### src/rtl/serial_checking_sink.sv
// serial_checking_sink
//   Terminates a router's local serial tx port. It deserialises frames made of
//   one start bit (1) followed by FLIT_W data bits sent LSB first. Each flit is
//   checked against this node's address and counted. After a flit, a
//   hospitality LFSR gates how soon the sink accepts the next frame.
//
//   Optional feature: define SINK_SEQ_CHECK_EN to add per-source sequence
//   checking. The sink keeps a table of the next expected seq for each src.
//   Without the macro the tables do not exist and only the destination is
//   checked.
//
// Ports
//   clk        : single clock, rising edge
//   reset      : synchronous, active-high
//   busy       : 1 = not ready for a new frame (flow control to tx)
//   data       : serial input, idles at 0
//   flit_valid : one-cycle pulse when a flit has been received
//   flit       : last received flit, held until the next one
//   rx_count   : saturating count of received flits
//   err_count  : saturating count of flits in error
//   err        : pulse with flit_valid when the flit is in error
//
// Flit layout: dest = [ADDR_SZ-1:0], src = [2*ADDR_SZ-1:ADDR_SZ],
//              seq = [FLIT_W-1:2*ADDR_SZ]
//
// state | meaning
// IDLE  | ready, waiting for a start bit
// SHIFT | sampling FLIT_W data bits, LSB first
// CHECK | flit_valid/err pulse, counters show the new values
// HOLD  | busy until the LFSR value is <= HOSP
module serial_checking_sink #(
    parameter int unsigned ID      = 0,
    parameter int unsigned FLIT_W  = 16,
    parameter int unsigned ADDR_SZ = 4,
    parameter int unsigned HOSP    = 255
) (
    input  logic              clk,
    input  logic              reset,
    output logic              busy,
    input  logic              data,
    output logic              flit_valid,
    output logic [FLIT_W-1:0] flit,
    output logic [15:0]       rx_count,
    output logic [15:0]       err_count,
    output logic              err
);

    localparam int unsigned       CNT_W     = $clog2(FLIT_W);
    localparam logic [CNT_W-1:0]  LAST_BIT  = CNT_W'(FLIT_W - 1);
    localparam logic [7:0]        LFSR_SEED = {ID[6:0], 1'b1};
    localparam logic [ADDR_SZ-1:0] MY_ADDR  = ID[ADDR_SZ-1:0];

    typedef enum logic [1:0] {IDLE, SHIFT, CHECK, HOLD} state_t;

    state_t            state_q;
    logic [CNT_W-1:0]  bit_cnt_q;
    logic [FLIT_W-1:0] shift_q, shift_d;
    logic [7:0]        lfsr_q, lfsr_d;
    logic              busy_q, flit_valid_q, err_q;
    logic [FLIT_W-1:0] flit_q;
    logic [15:0]       rx_count_q, rx_count_d;
    logic [15:0]       err_count_q, err_count_d;
    logic              dest_err, frame_err, hosp_ok;

`ifdef SINK_SEQ_CHECK_EN
    localparam int unsigned SEQ_W = FLIT_W - 2*ADDR_SZ;
    localparam int unsigned N_SRC = 2**ADDR_SZ;

    logic [N_SRC-1:0] seq_valid_q;
    logic [SEQ_W-1:0] seq_exp_q [N_SRC];
    logic [ADDR_SZ-1:0] src;
    logic [SEQ_W-1:0]   seq;
    logic               seq_err;
`endif

    always_comb begin
        // shift_d is the word including the bit sampled this cycle, so the
        // final SHIFT cycle can register the complete flit directly.
        shift_d            = shift_q;
        shift_d[bit_cnt_q] = data;
        dest_err           = (shift_d[ADDR_SZ-1:0] != MY_ADDR);
`ifdef SINK_SEQ_CHECK_EN
        src       = shift_d[2*ADDR_SZ-1:ADDR_SZ];
        seq       = shift_d[FLIT_W-1:2*ADDR_SZ];
        seq_err   = seq_valid_q[src] && (seq != seq_exp_q[src]);
        frame_err = dest_err | seq_err;
`else
        frame_err = dest_err;
`endif
        lfsr_d      = {lfsr_q[6:0], lfsr_q[7] ^ lfsr_q[5] ^ lfsr_q[4] ^ lfsr_q[3]};
        // widened compare keeps HOSP=255 from being a degenerate 8-bit compare
        hosp_ok     = ({1'b0, lfsr_q} <= 9'(HOSP));
        rx_count_d  = (rx_count_q  == 16'hFFFF) ? rx_count_q  : rx_count_q  + 16'd1;
        err_count_d = (err_count_q == 16'hFFFF) ? err_count_q : err_count_q + 16'd1;
    end

    always_ff @(posedge clk) begin
        if (reset) begin
            state_q      <= IDLE;
            bit_cnt_q    <= '0;
            shift_q      <= '0;
            lfsr_q       <= LFSR_SEED;
            busy_q       <= 1'b0;
            flit_valid_q <= 1'b0;
            err_q        <= 1'b0;
            flit_q       <= '0;
            rx_count_q   <= '0;
            err_count_q  <= '0;
`ifdef SINK_SEQ_CHECK_EN
            seq_valid_q  <= '0;
`endif
        end else begin
            lfsr_q       <= lfsr_d;
            flit_valid_q <= 1'b0;
            err_q        <= 1'b0;
            case (state_q)
                IDLE: begin
                    if (data) begin
                        state_q   <= SHIFT;
                        bit_cnt_q <= '0;
                        busy_q    <= 1'b1;
                    end
                end
                SHIFT: begin
                    shift_q   <= shift_d;
                    bit_cnt_q <= bit_cnt_q + 1'b1;
                    if (bit_cnt_q == LAST_BIT) begin
                        state_q      <= CHECK;
                        flit_q       <= shift_d;
                        flit_valid_q <= 1'b1;
                        err_q        <= frame_err;
                        rx_count_q   <= rx_count_d;
                        if (frame_err) begin
                            err_count_q <= err_count_d;
                        end
`ifdef SINK_SEQ_CHECK_EN
                        // always resynchronise to the seq just seen
                        seq_valid_q[src] <= 1'b1;
                        seq_exp_q[src]   <= seq + 1'b1;
`endif
                    end
                end
                CHECK: begin
                    state_q <= HOLD;
                end
                HOLD: begin
                    if (hosp_ok) begin
                        state_q <= IDLE;
                        busy_q  <= 1'b0;
                    end
                end
                default: begin
                    state_q <= IDLE;
                    busy_q  <= 1'b0;
                end
            endcase
        end
    end

    assign busy       = busy_q;
    assign flit_valid = flit_valid_q;
    assign flit       = flit_q;
    assign rx_count   = rx_count_q;
    assign err_count  = err_count_q;
    assign err        = err_q;

endmodule

### config.mk
export PLATFORM = asap7
export DESIGN_NAME = serial_checking_sink
export DESIGN_NICKNAME = d
export VERILOG_FILES = /design/src/rtl/serial_checking_sink.sv
export SDC_FILE = /design/constraint.sdc
export NUM_CORES = 1
export LEC_CHECK = 0
export BUFFER_PORTS_ARGS = -buffer_cell BUFx3_ASAP7_75t_R
export CORE_UTILIZATION = 62
export CORNER = TC
export CTS_CLUSTER_SIZE = 20
export DETAILED_ROUTE_END_ITERATION = 10
export GPL_TIMING_DRIVEN = 0
export PLACE_DENSITY = 0.83
export SYNTH_ARGS = -nofsm -noshare
export SYNTH_HDL_FRONTEND = slang
export SYNTH_SLANG_ARGS = --single-unit
### constraint.sdc
# times in ps, capacitances in fF
create_clock -name clk -period 465 [get_ports clk]
set_input_delay 46.5 -clock clk [delete_from_list [all_inputs] [get_ports clk]]
set_output_delay 46.5 -clock clk [all_outputs]
set_load 2 [all_outputs]
Word level (Yosys, flattened, before mapping)
Index checks and enable logic that the tools add are counted.
Word-level totals
  register bits: 73
  bits of input ports: 3
  output and inout bits: 51
  logic and storage cells: 50
Operators by class
  add/sub/neg operators: 3
  order comparisons: 2
  equality and inequality tests: 8
  multiplexer cells: 11
  bitwise operators: 4
  reductions and logical operators: 13
Operators by type and width (number)
  16-bit by 1-bit adder with 16-bit output, second input constant: 2
  16-bit equality test, second input constant: 2
  16-bit bitwise mux: 1
  2-bit case mux with 4 select lines: 1
  4-bit case mux with 2 select lines: 1
  2-bit AND reduction: 4
  4-bit by 5-bit < comparator with 1-bit output, second input constant: 1
  4-bit by 1-bit adder with 4-bit output, second input constant: 1
  1-bit demux with 4-bit select: 1
  2-bit equality test, second input constant: 2
  4-bit equality test, second input constant: 1
  4-bit by 1-bit greater-or-equal comparator with 1-bit output, second input constant: 1
  2-bit two-way mux: 2
  4-bit two-way mux: 1
  2-bit inequality test, second input constant: 2
  1-bit NOT: 4
  4-bit AND reduction: 1
  2-bit nonzero test: 2
  4-bit nonzero test: 1
  1-bit two-way mux: 3
  3-bit AND reduction: 1
  3-bit OR reduction: 1
  2-bit by 1-bit equality test with 1-bit output, second input constant: 1
  2-bit zero test: 1
  other kinds (3): 3

Longest topological paths before layout
Gate-level depths: netlist (run 1).
  depth after elaboration: 7
  mapped depth: 8
  mapped depth without buffers: 6

Worst setup path after synthesis (run 1)
No wires, ideal clock.
  path kind: reg-to-reg
  from: reg rx_count_q[0], in the netlist rx_count[0]
  to: reg rx_count_q[10], in the netlist rx_count[10]
  setup time: 20.1 ps
  arrival time: 293.2 ps
  data required time: 444.9 ps
  slack: 151.7 ps
  cell stages (with the launch flop): 8
  buffers on the path: 1
  clock period less this slack: 313.3 ps
  cell sequence: DFFHQNx1 -> OR4x1 -> OR5x1 -> OR3x1 -> BUFx6f -> OR3x1 -> NAND2x1 -> OA211x2
On the way
  word-level cells in the longest chain between the ends: 3
  elaborated cells on any way between the ends: 4
  classes of those cells: add/sub: 1; eq/ne: 1; bitwise: 1; reduce/logical: 1
RTL lines
  start: declaration: RTL line 61  | logic [15:0] rx_count_q, rx_count_d;
  start signal: assignment: RTL line 132  | rx_count_q <= rx_count_d;
  parallel branches: the longest is 3 deep, another holds 16-bit by 1-bit adder with 16-bit output
Parallel ways; which one is timed is not known.
A chain may end at the register's enable or synchronous reset.

Final worst setup path (run 1)
  from: reg bit_cnt_q[2]
  to: reg rx_count_q[15], in the netlist rx_count[15]
On the way
  word-level cells in the longest chain between the ends: 2
RTL lines
  start: declaration: RTL line 56  | logic [CNT_W-1:0] bit_cnt_q;
  start signal: assignment: RTL line 126  | bit_cnt_q <= bit_cnt_q + 1'b1;
  4-bit equality test: RTL line 127  | if (bit_cnt_q == LAST_BIT) begin
  3-bit AND reduction (no source line)
Every way passes these cells.

==> results of run 1 <==
==> metal layers <==
metal	part of all wire	global-route usage
M5	0.031	0.0293
M2	0.35	0.219
M7	0	0
M6	0	0
M3	0.52	0.222
M4	0.10	0.0266
==> logic make-up (layout without fill, tap and decap cells) <==
group                  Yosys count  in the layout  share of synthesized area
flip-flops                      72             72                      0.402
buffers and inverters           91            158                     0.0939
AND/OR/NAND/NOR                137            137                      0.247
AO/OA/AOI/OAI                  117            117                      0.247
XOR/XNOR                         3              3                    0.00950
==> stage by stage <==
stage / area (µm²) / std cells
after global routing: 60.7 / 553
after detailed placement: 58.7 / 538
after floorplan: 52.2 / 420
after CTS: 60.7 / 553
after global placement: 58.7 / 538
final: 60.7 / 553
==> worst max-delay path, cell delays in order, from the launching register on <==
cell and delay (ps):
DFFHQNx1 78, OR4x1 48, OR3x1 45, BUFx2 40
BUFx2 43, OR4x2 50, AOI21x1 13
==> flip-flops by register name (all words and copies together), names as in the netlist <==
register	flops
busy	1
shift_q	15
rx_count	16
flit_valid	1
state_q	2
flit	16
err_count	16
bit_cnt_q	4
err	1
==> power breakdown <==
| part | internal (mW) | switching [mW] | leakage (nW) |
|---|---|---|---|
| registers | 0.187 | 0.00233 | 15.8 |
| logic | 0.0141 | 0.0230 | 42.2 |
| clock network | 0.0752 | 0.0664 | 2.63 |
==> Yosys cell counts, drive strengths merged, types with 4 or more instances <==
library cell,count,area (µm²)
NAND2,20,1.75
INV,66,2.89
AND2,11,1.02
DFFHQN,72,21.0
AO21,40,3.50
OR5,5,0.583
OAI21,11,1.28
OR4,20,2.06
AND3,16,1.40
BUF,25,2.01
NOR2,18,1.57
OA211,23,2.68
AOI21,20,2.33
OR3,31,2.71
OA21,12,1.22
AND4,4,0.408
AOI211,7,1.22
OR2,8,0.729
==> final cells by class <==
type / count / area (µm²) / area share
Tap cell: 66 / 1.92 / 0.0317
Inverter: 66 / 2.89 / 0.0476
Buffer: 25 / 2.01 / 0.0332
Timing Repair Buffer: 52 / 4.55 / 0.0750
Clock buffer: 13 / 1.81 / 0.0298
Sequential cell: 72 / 21.0 / 0.346
Clock inverter: 2 / 0.175 / 0.00288
Multi-Input combinational cell: 257 / 26.3 / 0.434
==> worst min-delay path by stage <==
| stage | slack [ps] | end | cells after the start |
|---|---|---|---|
| 6_report | 20 | flit_valid | 3 |
| 5_1_grt | 20 | flit_valid | 3 |
| 4_1_cts | 19 | flit_valid | 3 |
| 3_5_place_dp | 56 | rx_count[15] | 1 |
| 3_3_place_gp | 53 | flit[11] | 1 |
| 2_1_floorplan | 51 | flit[11] | 1 |
==> run summary, run 1 <==
First-pass GRT wire length: 1660 µm
Longest Clk Path Bufs: 2
Net Count, Synth: 423
Starting DRT DRC Count: 95
Max-cap viol count: 0
Fin util: 0.746
Root Driver: BUFx2
Routed M4 length: 102 µm
Die Area: 125 µm²
Gr usage total: 0.103
Later-pin clock latency in the skew report: 65 ps
Worst Slack Setup Final: 130 ps
Syn avg cell area: 0.124 µm²
Drt drc: 0
M2 wire length: 361 µm
Post-Route WL: 1020 µm
Reg2reg start: bit_cnt_q[2]
Commonest non-fill, non-tap cell in the layout: DFFHQNx1
Synth Cell Area: 52.2 µm²
CP endpoint: rx_count[15]
Max_slew headroom: 0.725
Worst-Margin Slew: 88.0 ps
Initial core utilization: 0.642
Vias in the first global route: 3614
DR pass1 iterations: 4
Crit. Startpoint: bit_cnt_q[2]
Final setup vio count: 0
Layout fillers: 427
Fmax: 2990 MHz
CTS Buf Count: 9
Worst setup SP type: flip-flop
Post-CTS setup buffer count: 0
Dpl ws: 138 ps
Gpl congestion: 0.552
Slew Limit Fails: 0
Most frequent cells in the layout: DFFHQNx1, INVx1, BUFx3
Pwr dens: 6060 nW/µm²
CP Max Fanout: 10
Area grow syn2layout: 16.2%
Ys flop type: DFFHQNx1
Synth unique cells: 32
Post-CTS resize count: 0
Largest net degree at the start of global routing: 13
Leak pwr: 60.7 nW
R2r setup slk: 130 ps
M3 routed WL: 528 µm
DR WL/cell: 1.85 µm
Total gr overflow: 0
Hold slack: 20.2 ps
Die W: 11.2 µm
Hold_sp: reset
Post-synth ARST share: 0
Cells after Synth: 420
IO Count: 54
R2R cell count: 6
Setup TNS: 0 ps
Max IR drop VDD: 2.31 mV
Via count: 3974
Crit Reg-Reg Endpoint: rx_count[15]
CP Data Arrival Time: 384 ps
Req. time, crit path: 514 ps
Post-DP HPWL: 756 µm
Clock-pin slew on the worst setup and hold paths: 38 ps
Worst clock skew: 6.13 ps
Antenna cells: 0
Layout cell share with drive strength beyond 1: 0.310
Die H: 11.2 µm
Synth warnings: 1
HP Class: primary input to flip-flop
CTS tree: done
Final net count: 486
Period utilization: 0.720
Post-layout power: 0.368 mW
Sequential cell area fraction in the yosys report: 0.402
Row count: 33
PortBufs: 52
Minimum clock period: 335 ps
Number of synthesized register bits: 72
H-tree levels: 3
Setup CP Type: flip-flop to flip-flop
RSZ-0062 raised after global routing: false
Via density: 7.19
Final hold vios: 0
CTS Hold Buffers Added: 0
Floorplan core area: 81.3 µm²
Clock sink count: 72
CP endpoint kind: flip-flop
Routed Antenna Nets: 0
Outcome: finished clean
No activity file was read; power rests on OpenSTA's default activity.
==> run 2: changes to the inputs <==
CORE_UTILIZATION = 58   (was 62)
PLACE_DENSITY = 0.79   (was 0.83)
clock period = 309 ps   (was 465 ps; I/O delays follow)
==> run 2 against run 1 <==
Net effect:
- sequential cell count unchanged
- clock skew rose by 0.18 ps
- sequential share of layout area fell by 1.1 points
- combinational power is 61% higher
- critical path depth is 2 higher
- routed wire length decreased by 0.20%
- count of clock-buffer cells in the layout up 2
- via count shrank 0.28%
- first-iteration DRC count decreased by 15%
- critical path type unchanged
- register-to-register slack got worse by 130 ps
- final area increased by 3.2%
==> run summary, run 2 (same netlist as run 1, synthesis figures left out) <==
Post-Route WL: 1020 µm
CP Data Arrival Time: 361 ps
Hold path depth: 3
First-pass GRT wire length: 1680 µm
Die H: 11.5 µm
Later-pin clock latency in the skew report: 64 ps
Root Driver: BUFx2
Slew Limit Fails: 0
Leak pwr: 65.1 nW
Max_slew headroom: 0.746
Initial core utilization: 0.602
Clock sink count: 72
Area grow syn2layout: 20.0%
DR pass1 iterations: 3
Final setup vio count: 0
Longest Clk Path Bufs: 2
Fin util: 0.722
Via count: 3963
Largest net degree at the start of global routing: 12
Period utilization: 0.997
Hold_sp: reset
Drt drc: 0
Layout Cells excl Fill: 575
Layout fillers: 470
R2r setup slk: 0.9 ps
Die Area: 132 µm²
Antenna cells: 0
Setup CP Type: flip-flop to flip-flop
Pwr dens: 8650 nW/µm²
PortBufs: 52
Routed Antenna Nets: 0
Worst setup SP type: flip-flop
Row count: 34
Hold slack: 3.03 ps
Outcome: finished clean
Layout cell share with drive strength beyond 1: 0.347
Worst clock skew: 6.31 ps
H-tree levels: 3
Via density: 6.89
R2R cell count: 8
Max IR drop VDD: 3.19 mV
Gpl congestion: 0.548
Most frequent cells in the layout: BUFx3, DFFHQNx1, INVx1
Die W: 11.5 µm
DR WL/cell: 1.78 µm
DP Cell Count: 540
Minimum clock period: 308 ps
Reg2reg start: rx_count[3]
Req. time, crit path: 362 ps
Crit Reg-Reg Endpoint: rx_count[6]
CTS Buf Count: 9
Floorplan core area: 86.8 µm²
Gr usage total: 0.0958
Post-layout power: 0.541 mW
Fmax: 3250 MHz
CTS Hold Buffers Added: 0
Hold endpoint: flit_valid
Post-DP Area: 58.7 µm²
Final hold vios: 0
Design area: 62.6 µm²
Final net count: 506
Total gr overflow: 0
CP endpoint kind: flip-flop
RSZ-0062 raised after global routing: true
Max-cap viol count: 0
Vias in the first global route: 3707
Worst-Margin Slew: 81.1 ps
Post-DP HPWL: 737 µm
Clock-pin slew on the worst setup and hold paths: 36 ps
IO Count: 54
Commonest non-fill, non-tap cell in the layout: BUFx3
Starting DRT DRC Count: 81
CTS tree: done
CP Max Fanout: 6
HP Class: primary input to flip-flop
## run 2: worst max-delay path by stage
stage | from | to | slack (ps)
after floorplan | rx_count[0] | rx_count[10] | 2
after global placement | bit_cnt_q[2] | rx_count[15] | -14
after detailed placement | bit_cnt_q[2] | rx_count[15] | -14
after CTS | err_count[3] | err_count[13] | -1
after global routing | rx_count[3] | rx_count[6] | -7
final | rx_count[3] | rx_count[6] | 0.9
## run 2: cell type report
| type | count | area [µm²] | area share |
|---|---|---|---|
| inverter | 66 | 2.92 | 0.0466 |
| buffer | 25 | 2.19 | 0.0349 |
| tap | 68 | 1.98 | 0.0317 |
| multi-input combinational | 257 | 26.4 | 0.422 |
| sequential | 72 | 21.0 | 0.335 |
| clock buffer | 15 | 1.81 | 0.0289 |
| timing repair buffer | 72 | 6.30 | 0.101 |
## run 2: routing by layer
layer | routed length (µm) | vias to the layer above | global-route usage
M3 | 516 | 202 | 0.194
M5 | 37 | 0 | 0.0323
M4 | 77 | 45 | 0.0195
M7 | 0 | - | 0
M6 | 0 | 0 | 0
M2 | 391 | 2110 | 0.220
M1 | - | 1606 | -
## run 2: what timing repair did
item | 4_1_cts | 5_1_grt
pin swaps | 3 | 13
setup endpoints to repair | 19 | 15
setup buffers | 11 | 9
gates resized for setup | 8 | 4
hold endpoints to repair | 0 | 0
## run 2: metrics by stage
stage,setup slack (ps),setup TNS (ps)
finish,0.853,0
global route,-6.62,-27.2
CTS,-1.44,-1.44
detailed placement,-13.8,-139
global placement,-13.8,-121
floorplan,2.20,0
## run 2: worst max-delay path: stages (launching register included)
cell and delay (ps):
DFFHQNx1 61, OR4x1 47, OR5x1 54, BUFx3 25, OAI21x1 26, BUFx3 27
NOR2x1 10, XNOR2x2 29, AND2x2 19
## run 2: report_power, final
part	internal (mW)	switching, mW
Combinational	0.0247	0.0353
Sequential	0.281	0.00343
Clock	0.103	0.0941
==> run 3: changes to the inputs <==
MAX_ROUTING_LAYER = M5   (was default)
==> run 3 against run 2 <==
Net effect:
- combinational power barely moved
- highest routed layer unchanged
- die area did not move
- largest cell class unchanged
- sequential share of layout area barely moved
- first-iteration DRC count rose by 28%
- critical path depth did not move
==> run summary, run 3 (same netlist as run 1, synthesis figures left out) <==
Outcome: finished clean
Pwr dens: 8650 nW/µm²
RSZ-0062 raised after global routing: true
M3 routed WL: 514 µm
Die W: 11.5 µm
Worst-Margin Slew: 80.8 ps
Max-cap viol count: 0
Row count: 34
Clock-pin slew on the worst setup and hold paths: 36 ps
First-pass GRT wire length: 1680 µm
CP endpoint kind: flip-flop
Storage element area: 21.0 µm²
Final net count: 506
Drt drc: 0
Dpl ws: -13.8 ps
Via count: 3994
HP Class: primary input to flip-flop
Worst Slack Setup Final: 0.286 ps
DR WL/cell: 1.78 µm
Commonest non-fill, non-tap cell in the layout: BUFx3
Total gr overflow: 0
Hold slack: 2.08 ps
CTS Buf Count: 9
Final setup vio count: 0
Antenna cells: 0
DR pass1 iterations: 4
Final hold vios: 0
Post-DP HPWL: 737 µm
Hold_sp: reset
Most frequent cells in the layout: BUFx3, DFFHQNx1, INVx1
Minimum clock period: 309 ps
Routed Antenna Nets: 0
Root Driver: BUFx2
Clock sink count: 72
R2R cell count: 8
Slew Limit Fails: 0
CTS tree: done
Floorplan core area: 86.8 µm²
Die H: 11.5 µm
Fin util: 0.723
Leak pwr: 65.1 nW
Area grow syn2layout: 20.1%
Req. time, crit path: 362 ps
Crit. Startpoint: rx_count[3]
Starting DRT DRC Count: 104
Vias in the first global route: 3709
Gr usage total: 0.125
Max_slew headroom: 0.747
Hold path depth: 3
Fmax: 3240 MHz
Max IR drop VDD: 3.19 mV
Initial core utilization: 0.602
Layout fillers: 469
Later-pin clock latency in the skew report: 64 ps
IO Count: 54
CP Data Arrival Time: 362 ps
CP Max Fanout: 6
Longest Clk Path Bufs: 2
Post-Route WL: 1030 µm
H-tree levels: 3
Worst clock skew: 6.47 ps
Largest net degree at the start of global routing: 12
Die Area: 132 µm²
M2 wire length: 397 µm
Period utilization: 0.999
Layout cell share with drive strength beyond 1: 0.349
Routed M4 length: 74 µm
Via density: 6.95
Gpl congestion: 0.587
Multi-input logic area: 26.5 µm²
Reg2reg start: rx_count[3]
Worst setup SP type: flip-flop
Setup CP Type: flip-flop to flip-flop
PortBufs: 52
==> run 3: metal layers <==
metal,up-vias,global-route usage,part of all wire
M6,0,-,0
M1,1606,-,-
M2,2121,0.221,0.39
M4,47,0.0183,0.072
M7,-,-,0
M5,0,0.0330,0.039
M3,220,0.194,0.50
==> run 3: area by class of cell <==
| class | count | area share |
|---|---|---|
| repair buffers | 72 | 0.100 |
| well taps | 68 | 0.0316 |
| multi-input cells | 257 | 0.423 |
| inverters | 66 | 0.0465 |
| clock buffers | 15 | 0.0288 |
| plain buffers | 25 | 0.0349 |
| flip-flops and latches | 72 | 0.335 |
==> run 3: power by group <==
group | leakage (nW) | switching [mW] | internal (mW)
logic | 47.0 | 0.0355 | 0.0247
clock network | 2.29 | 0.0946 | 0.103
registers | 15.8 | 0.00341 | 0.281
total | 65.1 | 0.133 | 0.409
==> run 3: worst paths after layout <==
path                      end  slack (ps)
setup reg to reg  rx_count[6]         0.3
hold / removal     flit_valid           2
setup / recovery  rx_count[6]         0.3
hold reg to reg      flit[11]          51
==> run 3: what timing repair did <==
| action | in CTS | in global routing |
|---|---|---|
| resized for setup | 8 | 5 |
| pin swaps | 3 | 12 |
| hold buffers | 0 | 0 |
| setup buffers | 11 | 9 |
| gates cloned | 0 | 0 |
| endpoints found under the setup margin | 19 | 16 |
==> run 3: worst max-delay path: stages, from the launching register on <==
cell      delay, ps
DFFHQNx1         61
OR4x1            47
OR5x1            54
BUFx3            24
OAI21x1          26
BUFx3            27
NOR2x1           10
XNOR2x2          29
AND2x2           19
==> run 3: per-stage QoR <==
stage | TNS [ps] | cell area [µm²] | instances | power [mW]
CTS | -1.49 | 61.7 | 566 | 0.542
global placement | -122 | 58.7 | 540 | 0.351
detailed placement | -141 | 58.7 | 540 | 0.352
global route | -17.2 | 62.7 | 575 | 0.554
finish | 0 | 62.7 | 575 | 0.542
floorplan | 0 | 52.2 | 420 | 0.344
